===== config.mk =====
export PLATFORM = ihp-sg13g2
export DESIGN_NAME = sig_dump_monitor
export DESIGN_NICKNAME = d
export VERILOG_FILES = /design/src/rtl/sig_dump_pkg.sv /design/src/rtl/sig_mailbox_snoop.sv /design/src/rtl/sig_dump_monitor.sv
export SDC_FILE = /design/constraint.sdc
export NUM_CORES = 1
export LEC_CHECK = 0
export CAP_MARGIN = 20
export CORE_UTILIZATION = 55
export DETAILED_ROUTE_END_ITERATION = 12
export DONT_BUFFER_PORTS = 1
export GPL_ROUTABILITY_DRIVEN = 0
export PLACE_DENSITY = 0.82
export SLEW_MARGIN = 20
export SYNTH_ARGS = -nofsm -noshare
export SYNTH_HDL_FRONTEND = slang
export SYNTH_SLANG_ARGS = --single-unit

===== constraint.sdc =====
create_clock -name clk_i -period 2.2 [get_ports clk_i]
set_input_delay 0.33 -clock clk_i [delete_from_list [all_inputs] [get_ports clk_i]]
set_output_delay 0.33 -clock clk_i [all_outputs]
set_load 0.05 [all_outputs]

===== src/rtl/sig_dump_pkg.sv =====
// Shared constants for the signature dump monitor: state codes, default
// mailbox byte addresses and the full-word write-enable pattern.
package sig_dump_pkg;

  typedef logic [2:0] state_t;

  localparam state_t S_RUN   = 3'd0;
  localparam state_t S_REQ   = 3'd1;
  localparam state_t S_OUT   = 3'd2;
  localparam state_t S_DONE  = 3'd3;
  localparam state_t S_ERROR = 3'd4;

  localparam logic [31:0] HALT_ADDR_DEF      = 32'h001F_FFF4;
  localparam logic [31:0] SIG_END_ADDR_DEF   = 32'h001F_FFF8;
  localparam logic [31:0] SIG_START_ADDR_DEF = 32'h001F_FFFC;

  localparam logic [3:0] WE_FULL = 4'hF;

endpackage


===== src/rtl/sig_mailbox_snoop.sv =====
// Qualifies snooped full-word bus writes and captures the signature start/end
// mailboxes; emits a one-cycle halt pulse when the halt mailbox receives 1.
module sig_mailbox_snoop
  import sig_dump_pkg::*;
#(
  parameter int                    DATA_WIDTH     = 32,
  parameter int                    ADDR_WIDTH     = 32,
  parameter logic [ADDR_WIDTH-1:0] HALT_ADDR      = ADDR_WIDTH'(HALT_ADDR_DEF),
  parameter logic [ADDR_WIDTH-1:0] SIG_END_ADDR   = ADDR_WIDTH'(SIG_END_ADDR_DEF),
  parameter logic [ADDR_WIDTH-1:0] SIG_START_ADDR = ADDR_WIDTH'(SIG_START_ADDR_DEF)
) (
  input  logic                  clk_i,
  input  logic                  rstn_i,
  input  logic                  en_i,
  input  logic                  bus_stb_i,
  input  logic [3:0]            bus_we_i,
  input  logic [ADDR_WIDTH-1:0] bus_addr_i,
  input  logic [DATA_WIDTH-1:0] bus_wdata_i,
  input  logic                  bus_ack_i,
  output logic [ADDR_WIDTH-1:0] start_o,
  output logic [ADDR_WIDTH-1:0] end_o,
  output logic                  halt_o
);

  logic                  wr_ok;
  logic [ADDR_WIDTH-1:0] waddr;
  logic [ADDR_WIDTH-1:0] start_q, start_d;
  logic [ADDR_WIDTH-1:0] end_q, end_d;

  assign wr_ok = en_i & bus_stb_i & bus_ack_i & (bus_we_i == WE_FULL);
  assign waddr = ADDR_WIDTH'(bus_wdata_i) & ~ADDR_WIDTH'(3);

  // Next-state values are exported so a mailbox write in the halt cycle counts.
  always_comb begin
    start_d = start_q;
    end_d   = end_q;
    halt_o  = 1'b0;
    if (wr_ok) begin
      if (bus_addr_i == SIG_START_ADDR) start_d = waddr;
      if (bus_addr_i == SIG_END_ADDR)   end_d   = waddr;
      if (bus_addr_i == HALT_ADDR)      halt_o  = (bus_wdata_i == DATA_WIDTH'(1));
    end
  end

  always_ff @(posedge clk_i or negedge rstn_i) begin
    if (!rstn_i) begin
      start_q <= '0;
      end_q   <= '0;
    end else begin
      start_q <= start_d;
      end_q   <= end_d;
    end
  end

  assign start_o = start_d;
  assign end_o   = end_d;

endmodule


===== src/rtl/sig_dump_monitor.sv =====
// End-of-test monitor: waits for halt or timeout, then reads the signature
// region word by word and streams it out on a valid/ready port.
module sig_dump_monitor
  import sig_dump_pkg::*;
#(
  parameter int                    DATA_WIDTH     = 32,
  parameter int                    ADDR_WIDTH     = 32,
  parameter logic [ADDR_WIDTH-1:0] HALT_ADDR      = ADDR_WIDTH'(HALT_ADDR_DEF),
  parameter logic [ADDR_WIDTH-1:0] SIG_END_ADDR   = ADDR_WIDTH'(SIG_END_ADDR_DEF),
  parameter logic [ADDR_WIDTH-1:0] SIG_START_ADDR = ADDR_WIDTH'(SIG_START_ADDR_DEF),
  parameter int                    TIMEOUT        = 1000000,
  parameter int                    CNT_WIDTH      = 32
) (
  input  logic                  clk_i,
  input  logic                  rstn_i,
  input  logic                  bus_stb_i,
  input  logic [3:0]            bus_we_i,
  input  logic [ADDR_WIDTH-1:0] bus_addr_i,
  input  logic [DATA_WIDTH-1:0] bus_wdata_i,
  input  logic                  bus_ack_i,
  output logic                  mem_stb_o,
  output logic [ADDR_WIDTH-1:0] mem_addr_o,
  input  logic [DATA_WIDTH-1:0] mem_rdata_i,
  input  logic                  mem_ack_i,
  input  logic                  mem_err_i,
  output logic                  sig_valid_o,
  output logic [DATA_WIDTH-1:0] sig_data_o,
  input  logic                  sig_ready_i,
  output logic                  busy_o,
  output logic                  done_o,
  output logic                  timeout_o,
  output logic                  err_o,
  output logic [CNT_WIDTH-1:0]  cycle_cnt_o
);

  localparam logic [CNT_WIDTH-1:0] TO_LAST = CNT_WIDTH'(TIMEOUT - 1);

  state_t                state_q, state_d;
  logic [ADDR_WIDTH-1:0] ptr_q, ptr_d, ptr_inc;
  logic [DATA_WIDTH-1:0] data_q, data_d;
  logic [CNT_WIDTH-1:0]  cnt_q, cnt_d;
  logic                  to_q, to_d;
  logic [ADDR_WIDTH-1:0] start_w, end_w;
  logic                  halt_w;

  sig_mailbox_snoop #(
    .DATA_WIDTH     (DATA_WIDTH),
    .ADDR_WIDTH     (ADDR_WIDTH),
    .HALT_ADDR      (HALT_ADDR),
    .SIG_END_ADDR   (SIG_END_ADDR),
    .SIG_START_ADDR (SIG_START_ADDR)
  ) u_snoop (
    .clk_i       (clk_i),
    .rstn_i      (rstn_i),
    .en_i        (state_q == S_RUN),
    .bus_stb_i   (bus_stb_i),
    .bus_we_i    (bus_we_i),
    .bus_addr_i  (bus_addr_i),
    .bus_wdata_i (bus_wdata_i),
    .bus_ack_i   (bus_ack_i),
    .start_o     (start_w),
    .end_o       (end_w),
    .halt_o      (halt_w)
  );

  always_comb begin
    state_d = state_q;
    ptr_d   = ptr_q;
    data_d  = data_q;
    cnt_d   = cnt_q;
    to_d    = to_q;
    ptr_inc = ptr_q + ADDR_WIDTH'(4);
    case (state_q)
      S_RUN: begin
        if (cnt_q != '1) cnt_d = cnt_q + CNT_WIDTH'(1);
        // Halt has priority: a simultaneous timeout is not flagged.
        if (halt_w || (cnt_q == TO_LAST)) begin
          ptr_d   = start_w;
          to_d    = ~halt_w;
          state_d = (end_w > start_w) ? S_REQ : S_DONE;
        end
      end
      S_REQ: begin
        if (mem_err_i) begin
          state_d = S_ERROR;
        end else if (mem_ack_i) begin
          data_d  = mem_rdata_i;
          state_d = S_OUT;
        end
      end
      S_OUT: begin
        if (sig_ready_i) begin
          ptr_d   = ptr_inc;
          state_d = ((ptr_inc >= end_w) || (ptr_inc == '0)) ? S_DONE : S_REQ;
        end
      end
      S_DONE, S_ERROR: ;
      default: state_d = S_ERROR;
    endcase
  end

  always_ff @(posedge clk_i or negedge rstn_i) begin
    if (!rstn_i) begin
      state_q <= S_RUN;
      ptr_q   <= '0;
      data_q  <= '0;
      cnt_q   <= '0;
      to_q    <= 1'b0;
    end else begin
      state_q <= state_d;
      ptr_q   <= ptr_d;
      data_q  <= data_d;
      cnt_q   <= cnt_d;
      to_q    <= to_d;
    end
  end

  assign mem_stb_o   = (state_q == S_REQ);
  assign mem_addr_o  = ptr_q;
  assign sig_valid_o = (state_q == S_OUT);
  assign sig_data_o  = data_q;
  assign busy_o      = (state_q == S_REQ) || (state_q == S_OUT);
  assign done_o      = (state_q == S_DONE);
  assign err_o       = (state_q == S_ERROR);
  assign timeout_o   = to_q;
  assign cycle_cnt_o = cnt_q;

endmodule


==> metrics.json, run 1 <==
{
  "outcome": "complete, but fails checks",
  "failed_checks": "max-fanout violations, negative setup slack",
  "drv_fanout": 1,
  "n_antenna_cell": 0,
  "cts_tree": "done",
  "synth_cells": 1187,
  "avgSynthCellArea_um2": 15.7,
  "count_of_state_elements_after_synthesis": 164,
  "grt_pass1_wl_um": 69000,
  "gr-max-usage-layer": "Metal2",
  "root_buffer": "sg13g2_buf_8",
  "report.final.setup_viol": 1,
  "die_h_um": 219,
  "synth_comb_area_leader": "simple AND/OR/NAND/NOR gates",
  "tritoncts.num_buffers": 49,
  "tns_ns": -0.169,
  "groute.layer.metal2.usage_pct": 31.0,
  "yosysTopAreaCell": "sg13g2_dfrbpq_1",
  "worst_pin_slew_ns": 0.470,
  "placement.io_buffers": 0,
  "final_design_area_no_fill_mm2": 0.0223,
  "rsz0062_at_grt": "yes",
  "worstSetupStartpoint": "state_q[1]",
  "worst_ir_drop_vdd_uv": 8930,
  "crit_fanout": 5,
  "cellLeakagePower_nw": 860,
  "worst-setup-path-type": "reg -> reg",
  "antenna_violations_before_repair": 0,
  "synthSimpleGateAreaFrac_pct": 21.7,
  "h_tree_lvl_count": 5,
  "synth_area_leaders": "sg13g2_dfrbpq_1, sg13g2_mux2_1, sg13g2_o21ai_1, sg13g2_xnor2_1, sg13g2_a21oi_1",
  "fp.dieW_um": 219,
  "dieArea_mm2": 0.0481,
  "total_power_mw": 7.17,
  "syn-cell-area_mm2": 0.0187,
  "min-delay-path-class": "in -> reg",
  "totalWireLength_um": 46400,
  "use_metal3_pct": 19.4,
  "max_slew_headroom_pct": 81.3,
  "critPathLaunchType": "flip-flop",
  "io-pin-count": 209,
  "layout.nets": 1586,
  "std_cell_rows": 48,
  "synth-warning-count": 1,
  "crit_share_post_route_pct": 108,
  "grt_pass1_vias": 9627,
  "tap_cell_count": 0,
  "synth_top_cell_area_share_pct": 43.0,
  "maximum_number_of_pins_on_one_net_before_global_route_repair": 165,
  "max-clock-path-buffers": 3,
  "route.detailed.drc": 0,
  "postSynthNetCount": 1294,
  "yosys-mux-area-fraction_pct": 7.17,
  "final_util_pct": 66.8,
  "detailed_routed_wire_length_on_metal3_um": 20500,
  "endpoint": "state_q[1]",
  "cts_sinks": 164,
  "layout_area_growth_over_synthesis_pct": 19.2,
  "globalRoute.totalOverflow": 0,
  "worst_skew_pair.late_latency_ns": 0.37,
  "clock_period_minus_final_worst_setup_slack_ns": 2.37,
  "grt.metal4_usage_pct": 0.485,
  "clkTransAtPathRegs_ns": 0.03,
  "floorplan.core_area_mm2": 0.0334,
  "crit_path_end_kind": "flip-flop",
  "route.layer.metal2.wl_um": 22600,
  "dp.final_hpwl_um": 35600,
  "portion_of_the_post_synthesis_area_used_by_sequential_elements_pct": 43.0,
  "synth_compound_gate_area_share_pct": 15.3,
  "worstReg2RegStart": "state_q[1]",
  "final-max-slew-violation-count": 0,
  "finClkSkew_ns": 0.00769,
  "highest_achievable_clock_rate_mhz": 422,
  "worst_path_required_ns": 2.43,
  "max_cap_violations": 0,
  "final_critical_path_setup_slack_ns": -0.169,
  "route.vias.total": 10100,
  "drt-pass1-iter-count": 6,
  "drtIter0Drc": 803,
  "worstPathArrival_ns": 2.60,
  "cts-hold-fix-buffers": 0,
  "antenna_violating_nets_post_route": 0,
  "pwr_density_cell_mw_per_mm2": 322,
  "ys_types": 39,
  "grt_usage_pct": 12.4,
  "finalNonFillerCells": 1481,
  "place_area_mm2": 0.0203,
  "initial_core_util_pct": 56.0,
  "preCtsSetupSlack_ns": -0.401,
  "r2r_depth": 14,
  "finalHoldWorstSlack_ns": 0.0720,
  "timing.rr.end": "state_q[1]",
  "avgRoutedWirePerCell_um": 31.3,
  "reg2reg_setup_slack_ns": -0.17,
  "metal4_wirelength_um": 3240,
  "hold_violations": 0,
  "place_inst": 1402,
  "yosys.area_share.xor_xnor_pct": 5.13,
  "drt-vias-per-instance": 6.85,
  "share_of_final_layout_standard_cells_stronger_than_drive_strength_1_pct": 11.6
}
repair_timing:
item / 4_1_cts / 5_1_grt
gates resized for setup: 23 / 19
setup buffers: 12 / 14
setup endpoints to repair: 8 / 21
cloned: 0 / 0
hold endpoints to repair: 0 / 0
pin swaps: 17 / 25
power breakdown:
part	total, mW	internal [mW]	switching [mW]
registers	3.96	3.96	0.000351
clock network	3.18	2.16	1.02
logic	0.0232	0.00815	0.0148
area by class of cell:
class | instances | area, um2
Inverter | 71 | 396
Clock inverter | 4 | 21.8
Clock buffer | 49 | 1500
Timing Repair Buffer | 343 | 2950
Sequential cell | 164 | 8040
Multi-Input combinational cell | 850 | 9360
Fill cell | 1525 | 11100
cells in the final DEF (no fill, tap or decap), types with 15 or more instances in the layout:
master	Yosys	final
sg13g2_and2_1	28	28
sg13g2_buf_2	25	29
sg13g2_dfrbpq_1	164	162
sg13g2_nand2b_1	23	23
sg13g2_buf_16	1	16
sg13g2_nor2_1	46	43
sg13g2_inv_1	68	72
sg13g2_nand4_1	25	25
sg13g2_xnor2_1	49	49
sg13g2_nand2_1	89	89
sg13g2_buf_1	53	281
sg13g2_a221oi_1	23	23
sg13g2_and3_1	28	26
sg13g2_a21oi_1	76	72
sg13g2_o21ai_1	119	119
sg13g2_nor3_1	34	27
sg13g2_nand3_1	68	68
sg13g2_a21o_1	17	17
sg13g2_a22oi_1	44	44
sg13g2_nor4_1	23	18
sg13g2_nor2b_1	18	15
sg13g2_xor2_1	17	17
sg13g2_buf_8	6	52
sg13g2_mux2_1	65	64
synth_stat cells, drive strengths merged:
master	count
nand3	68
a221oi	23
a21o	17
buf	101
or4	5
mux2	73
nor3	38
xnor2	49
a22oi	44
and4	9
nand2b	23
or3	5
nor4	28
and3	28
o21ai	119
nand2	96
inv	71
nor2	47
xor2	17
or2	4
nand4	25
and2	28
nand3b	6
a21oi	80
dfrbpq	164
nor2b	18
dlygate4sd1	1
registers in the layout (all words and copies together) (netlist names):
register,count
mem_addr_o,32
sig_data_o,32
u_snoop.start_q,32
u_snoop.end_q,32
cycle_cnt_o,32
state_q,3
timeout_o,1
critical path, stage by stage, from the launching register on:
cell	delay, ns
sg13g2_dfrbpq_2	0.19
sg13g2_or3_2	0.24
sg13g2_buf_4	0.11
sg13g2_nor3_2	0.09
sg13g2_and4_2	0.26
sg13g2_a21oi_1	0.14
sg13g2_nor2_2	0.12
sg13g2_buf_2	0.13
sg13g2_xnor2_1	0.11
sg13g2_nor4_2	0.21
sg13g2_nand4_1	0.19
sg13g2_nor3_2	0.16
sg13g2_inv_1	0.05
sg13g2_o21ai_1	0.09
sg13g2_nand4_1	0.13
logic make-up after synthesis:
group | Yosys count
AO/OA/AOI/OAI | 283
XOR/XNOR | 66
buffers and inverters | 173
flip-flops | 164
multiplexers | 73
AND/OR/NAND/NOR | 428
metal layers:
| layer | part of all wire [%] | vias up |
|---|---|---|
| Metal1 | - | 4914 |
| Metal2 | 49 | 4703 |
| Metal3 | 44 | 520 |
| Metal4 | 7.0 | 10 |
| Metal5 | 0.10 | - |
how the worst min path moves through the flow:
stage / from / slack, ns / endpoint / depth (start not counted)
after floorplan: u_snoop.end_q[0] / 0.28 / u_snoop.end_q[0] / 1
after global placement: cycle_cnt_o[27] / 0.30 / cycle_cnt_o[27] / 1
after detailed placement: cycle_cnt_o[27] / 0.31 / cycle_cnt_o[27] / 1
after CTS: mem_err_i / 0.05 / state_q[2] / 2
after global routing: mem_rdata_i[5] / 0.04 / sig_data_o[5] / 1
final: mem_err_i / 0.07 / state_q[2] / 2
No activity file was read; power rests on OpenSTA's default activity.
==> inputs of run 2 (changes only) <==
--- a/config.mk
+++ b/config.mk
@@ -6,11 +6,11 @@
 export NUM_CORES = 1
 export LEC_CHECK = 0
 export CAP_MARGIN = 20
-export CORE_UTILIZATION = 55
+export CORE_UTILIZATION = 35
 export DETAILED_ROUTE_END_ITERATION = 12
 export DONT_BUFFER_PORTS = 1
 export GPL_ROUTABILITY_DRIVEN = 0
-export PLACE_DENSITY = 0.82
+export PLACE_DENSITY = 0.58
 export SLEW_MARGIN = 20
 export SYNTH_ARGS = -nofsm -noshare
 export SYNTH_HDL_FRONTEND = slang
==> run 2 against run 1 <==
Against the previous run: the run still ends with max-fanout violations, negative setup slack unresolved; maximum frequency rose by 3.1%; largest cell class unchanged; die area rose by 47%; wire length rose by 7.5%; utilization fell by 24 points; critical path depth rose by 4; global-route usage fell by 3.3 points; worst setup slack improved by 0.072 ns; clock power rose by 1%.
==> metrics.json, run 2 (synthesis gave the netlist of run 1 again) <==
{
  "std_cell_rows": 60,
  "grt_pass1_wl_um": 73200,
  "hold_violations": 0,
  "tritoncts.num_buffers": 49,
  "worstSetupStartpoint": "state_q[1]",
  "r2r_depth": 18,
  "grt_pass1_vias": 9996,
  "failed_checks": "max-fanout violations, negative setup slack",
  "drt-vias-per-instance": 6.65,
  "n_antenna_cell": 0,
  "finalHoldWorstSlack_ns": 0.0736,
  "max_slew_headroom_pct": 78.1,
  "worst_ir_drop_vdd_uv": 8600,
  "fp.dieW_um": 266,
  "reg2reg_setup_slack_ns": -0.1,
  "io-pin-count": 209,
  "worst_path_required_ns": 2.46,
  "route.vias.total": 10100,
  "clock_period_minus_final_worst_setup_slack_ns": 2.30,
  "metal4_wirelength_um": 2120,
  "final_util_pct": 43.1,
  "endpoint": "state_q[1]",
  "cts_sinks": 164,
  "min-delay-path-class": "in -> reg",
  "crit_fanout": 6,
  "avgRoutedWirePerCell_um": 33.0,
  "placement.io_buffers": 0,
  "final-max-slew-violation-count": 0,
  "drt-pass1-iter-count": 4,
  "drtIter0Drc": 704,
  "dp.final_hpwl_um": 39100,
  "totalWireLength_um": 49900,
  "worstReg2RegStart": "state_q[1]",
  "crit_share_post_route_pct": 104,
  "critPathLaunchType": "flip-flop",
  "timing.rr.end": "state_q[1]",
  "worst_pin_slew_ns": 0.548,
  "max_cap_violations": 0,
  "cellLeakagePower_nw": 1980,
  "finalNonFillerCells": 1511,
  "mostFrequentLayoutCell": "sg13g2_buf_1",
  "worst-setup-path-type": "reg -> reg",
  "route.layer.metal2.wl_um": 25200,
  "dieArea_mm2": 0.0708,
  "maximum_number_of_pins_on_one_net_before_global_route_repair": 165,
  "antenna_violating_nets_post_route": 0,
  "initial_core_util_pct": 35.7,
  "die_h_um": 266,
  "place_inst": 1434,
  "cts_tree": "done",
  "dr.max_layer_used": "Metal5",
  "pwr_density_cell_mw_per_mm2": 320,
  "tns_ns": -0.0969,
  "rsz0062_at_grt": "yes",
  "drv_fanout": 1,
  "finClkSkew_ns": 0.0168,
  "outcome": "complete, but fails checks",
  "route.detailed.drc": 0,
  "worstPathArrival_ns": 2.56,
  "tap_cell_count": 0,
  "layout_area_growth_over_synthesis_pct": 20.5,
  "detailed_routed_wire_length_on_metal3_um": 22500,
  "report.final.setup_viol": 1,
  "highest_achievable_clock_rate_mhz": 435,
  "antenna_violations_before_repair": 0,
  "grt_usage_pct": 9.09,
  "final_critical_path_setup_slack_ns": -0.0969,
  "root_buffer": "sg13g2_buf_8",
  "share_of_final_layout_standard_cells_stronger_than_drive_strength_1_pct": 11.7,
  "worst_skew_pair.late_latency_ns": 0.38,
  "crit_path_end_kind": "flip-flop",
  "max-clock-path-buffers": 3,
  "h_tree_lvl_count": 5,
  "most-common-layout-cells": "sg13g2_buf_1, sg13g2_dfrbpq_1, sg13g2_o21ai_1",
  "layout.nets": 1616,
  "clkTransAtPathRegs_ns": 0.03,
  "globalRoute.totalOverflow": 0,
  "floorplan.core_area_mm2": 0.0523
}
run 2: changes by cell type in the layout (fill, tap and decap cells not counted), sizes merged:
cell	previous run	this run
buf	392	422
run 2: metrics by stage:
| stage | worst slack [ns] | instance area [um2] | power (mW) |
|---|---|---|---|
| 2_1_floorplan | -0.00533 | 18700 | 4.01 |
| 3_3_place_gp | -0.279 | 20700 | 4.02 |
| 3_5_place_dp | -0.339 | 20700 | 4.02 |
| 4_1_cts | -0.0279 | 22400 | 7.25 |
| 5_1_grt | -0.187 | 22500 | 7.39 |
| 6_report | -0.0969 | 22500 | 7.21 |
run 2: how the worst min path moves through the flow:
stage	to	slack, ns	cells past startpoint	start
3_3_place_gp	cycle_cnt_o[28]	0.30	1	cycle_cnt_o[28]
2_1_floorplan	u_snoop.end_q[0]	0.28	1	u_snoop.end_q[0]
4_1_cts	state_q[2]	0.04	2	mem_err_i
6_report	state_q[2]	0.07	2	mem_err_i
3_5_place_dp	u_snoop.end_q[0]	0.30	1	u_snoop.end_q[0]
5_1_grt	sig_data_o[8]	0.03	1	mem_rdata_i[8]
run 2: what timing repair did:
item                       4_1_cts  5_1_grt
pin swaps                       22       13
setup buffers                   17        8
resized for setup               23        4
hold buffers                     0        0
setup endpoints to repair        1        1
run 2: power breakdown:
group | total, mW | switching [mW] | internal (mW)
combinational | 0.0240 | 0.0155 | 0.00837
clock | 3.22 | 1.06 | 2.16
sequential | 3.96 | 0.000368 | 3.96
total | 7.21 | 1.07 | 6.13
run 2: per-layer routing:
layer,up-vias,track usage (%)
Metal4,8,0.439
Metal5,-,0
Metal2,4747,21.9
Metal3,316,14.7
Metal1,4979,-
run 2: worst max-delay path: stages, from the launching register on:
cell and delay, ns:
sg13g2_dfrbpq_2 0.19, sg13g2_or3_2 0.22, sg13g2_nor3_2 0.12, sg13g2_nand4_1 0.14, sg13g2_buf_4 0.13, sg13g2_buf_1 0.09
sg13g2_buf_1 0.07, sg13g2_o21ai_1 0.13, sg13g2_buf_2 0.12, sg13g2_buf_1 0.07, sg13g2_buf_1 0.06, sg13g2_buf_1 0.08
sg13g2_a221oi_1 0.09, sg13g2_a21o_1 0.14, sg13g2_a21oi_1 0.09, sg13g2_a221oi_1 0.10, sg13g2_a221oi_1 0.19, sg13g2_o21ai_1 0.08
sg13g2_nand4_1 0.06
run 2: area by class of cell:
class | instances | area [um2]
Sequential cell | 164 | 8040
Fill cell | 3215 | 29700
Clock buffer | 49 | 1500
Multi-Input combinational cell | 850 | 9320
Timing Repair Buffer | 373 | 3240
Clock inverter | 4 | 21.8
Inverter | 71 | 397
==> inputs of run 3 (changes only) <==
--- a/config.mk
+++ b/config.mk
@@ -6,10 +6,12 @@
 export NUM_CORES = 1
 export LEC_CHECK = 0
 export CAP_MARGIN = 20
+export CORE_ASPECT_RATIO = 0.8
 export CORE_UTILIZATION = 35
 export DETAILED_ROUTE_END_ITERATION = 12
 export DONT_BUFFER_PORTS = 1
 export GPL_ROUTABILITY_DRIVEN = 0
+export HOLD_SLACK_MARGIN = 0.1
 export PLACE_DENSITY = 0.58
 export SLEW_MARGIN = 20
 export SYNTH_ARGS = -nofsm -noshare
==> run 3 against run 2 <==
Against the previous run: the flow still finishes with violations (max-fanout violations, negative setup slack); critical path depth is 2 lower; die area is 0.14% higher; clock skew is 0.0097 ns lower; critical path type unchanged; largest cell class unchanged.
==> metrics.json, run 3 (synthesis gave the netlist of run 1 again) <==
{
  "worst_skew_pair.late_latency_ns": 0.38,
  "drtIter0Drc": 642,
  "crit_share_post_route_pct": 106,
  "reg2reg_setup_slack_ns": -0.13,
  "min-delay-path-class": "in -> async",
  "finalHoldWorstSlack_ns": 0.0911,
  "worstReg2RegStart": "state_q[2]",
  "worst_ir_drop_vdd_uv": 7200,
  "drt-pass1-iter-count": 5,
  "worstPathArrival_ns": 2.58,
  "metal4_wirelength_um": 1010,
  "placement.io_buffers": 0,
  "fp.dieW_um": 293,
  "grt_pass1_vias": 10100,
  "place_inst": 1419,
  "route.detailed.drc": 0,
  "final.fill_count": 3201,
  "max_slew_headroom_pct": 77.5,
  "outcome": "complete, but fails checks",
  "share_of_final_layout_standard_cells_stronger_than_drive_strength_1_pct": 11.5,
  "detailed_routed_wire_length_on_metal3_um": 24300,
  "crit_fanout": 5,
  "clkTransAtPathRegs_ns": 0.03,
  "die_h_um": 242,
  "grt_pass1_wl_um": 74500,
  "dieArea_mm2": 0.0709,
  "h_tree_lvl_count": 5,
  "highest_achievable_clock_rate_mhz": 429,
  "place_area_mm2": 0.0205,
  "hold_violations": 0,
  "worst_pin_slew_ns": 0.565,
  "worst-setup-path-type": "reg -> reg",
  "floorplan.core_area_mm2": 0.0526,
  "cts_tree": "done",
  "finalNonFillerCells": 1526,
  "grt_usage_pct": 9.19,
  "rsz0062_at_grt": "yes",
  "multiInputGateArea_mm2": 0.00930,
  "most-common-layout-cells": "sg13g2_buf_1, sg13g2_dfrbpq_1, sg13g2_o21ai_1",
  "worst_path_required_ns": 2.45,
  "initial_core_util_pct": 35.5,
  "io-pin-count": 209,
  "antenna_violating_nets_post_route": 0,
  "layout.nets": 1631,
  "max-clock-path-buffers": 3,
  "globalRoute.totalOverflow": 0,
  "drt-vias-per-instance": 6.49,
  "tritoncts.num_buffers": 49,
  "std_cell_rows": 54,
  "critPathLaunchType": "flip-flop",
  "max_cap_violations": 0,
  "tap_cell_count": 0,
  "pwr_density_cell_mw_per_mm2": 316,
  "delay_contributed_by_the_slowest_stage_of_the_critical_path_ns": 0.24,
  "clock_period_minus_final_worst_setup_slack_ns": 2.33,
  "worst_path_max_delay_cell": "sg13g2_or3_2",
  "final_design_area_no_fill_mm2": 0.0229,
  "final_critical_path_setup_slack_ns": -0.131,
  "route.layer.metal2.wl_um": 25000,
  "avgRoutedWirePerCell_um": 33.0,
  "cp_top_family": "simple AND/OR/NAND/NOR gates",
  "report.final.setup_viol": 1,
  "finClkSkew_ns": 0.00704,
  "cellLeakagePower_nw": 1990,
  "root_buffer": "sg13g2_buf_8",
  "r2r_depth": 16,
  "layout_area_growth_over_synthesis_pct": 22.4,
  "mostFrequentLayoutCell": "sg13g2_buf_1",
  "sequential_cell_area_mm2": 0.00804,
  "totalWireLength_um": 50300,
  "n_antenna_cell": 0,
  "maximum_number_of_pins_on_one_net_before_global_route_repair": 165,
  "antenna_violations_before_repair": 0,
  "drv_fanout": 1,
  "timing.critical_path.depth": 16,
  "final_util_pct": 43.5,
  "failed_checks": "max-fanout violations, negative setup slack",
  "route.vias.total": 9902,
  "critical_path_buf_inv_count": 4,
  "timing.rr.end": "state_q[1]",
  "crit_chain": "or3_2, nor3_2, nand4_1, buf_4, buf_8, o21ai_1, and2_2, buf_1, nor2_1, nor4_1, nand3b_1, buf_2, nor2_1, a21oi_1, mux2_1, nand4_1",
  "dp.final_hpwl_um": 39100,
  "cts_sinks": 164,
  "crit_path_end_kind": "flip-flop",
  "final-max-slew-violation-count": 0
}
[run 3: cell count changes in the layout (fill, tap and decap cells not counted), sizes merged]
cell         previous run  this run
buf                   422       404
dlygate4sd3             0        33
[run 3: where the power goes]
group / internal, mW / total, mW / switching [mW]
Combinational: 0.0405 / 0.0635 / 0.0228
Clock: 2.16 / 3.20 / 1.04
Sequential: 3.96 / 3.96 / 0.000393
Total: 6.16 / 7.23 / 1.06
[run 3: cell type report]
cell class	instances	share of cell area, %
Inverter	71	1.74
Clock buffer	49	6.58
Sequential cell	164	35.1
Timing Repair Buffer	388	15.8
Multi-Input combinational cell	850	40.7
Clock inverter	4	0.0952
[run 3: layer usage]
metal   up-vias  global-route usage, %  share of wire [%]
Metal4        2                0.00605                2.0
Metal1     5005                      -                  -
Metal2     4672                   21.0                 50
Metal3      223                   16.1                 48
Metal5        -                      0             0.0099
[run 3: metrics by stage]
stage	setup TNS, ns	setup WS (ns)	power (mW)
after floorplan	-0.00533	-0.00533	4.01
after global placement	-4.76	-0.501	4.02
after detailed placement	-6.58	-0.497	4.02
after CTS	-0.0423	-0.0423	7.26
after global routing	-0.262	-0.262	7.41
final	-0.131	-0.131	7.23
[run 3: how the worst max path moves through the flow]
stage,slack [ns],end,from
after global routing,-0.26,state_q[1],state_q[2]
after global placement,-0.50,state_q[1],bus_addr_i[30]
final,-0.13,state_q[1],state_q[2]
after floorplan,-0.005,state_q[1],bus_addr_i[30]
after detailed placement,-0.50,state_q[1],bus_addr_i[30]
after CTS,-0.04,state_q[1],state_q[2]
[run 3: what timing repair did]
item                                   in CTS  in global routing
setup buffers                              12                 11
hold buffers                               33                  0
gates resized for setup                    24                 10
pin swaps                                  19                 28
setup endpoints to repair                   1                 18
endpoints found under the hold margin      33                  0
[run 3: worst register-to-register path, delay by kind of cell, from the launching register on]
kind / cells / stage delay, ns
compound gates: 2 / 0.26
flops: 1 / 0.18
mux: 1 / 0.13
buf+inv: 4 / 0.46
simple gates: 9 / 1.19
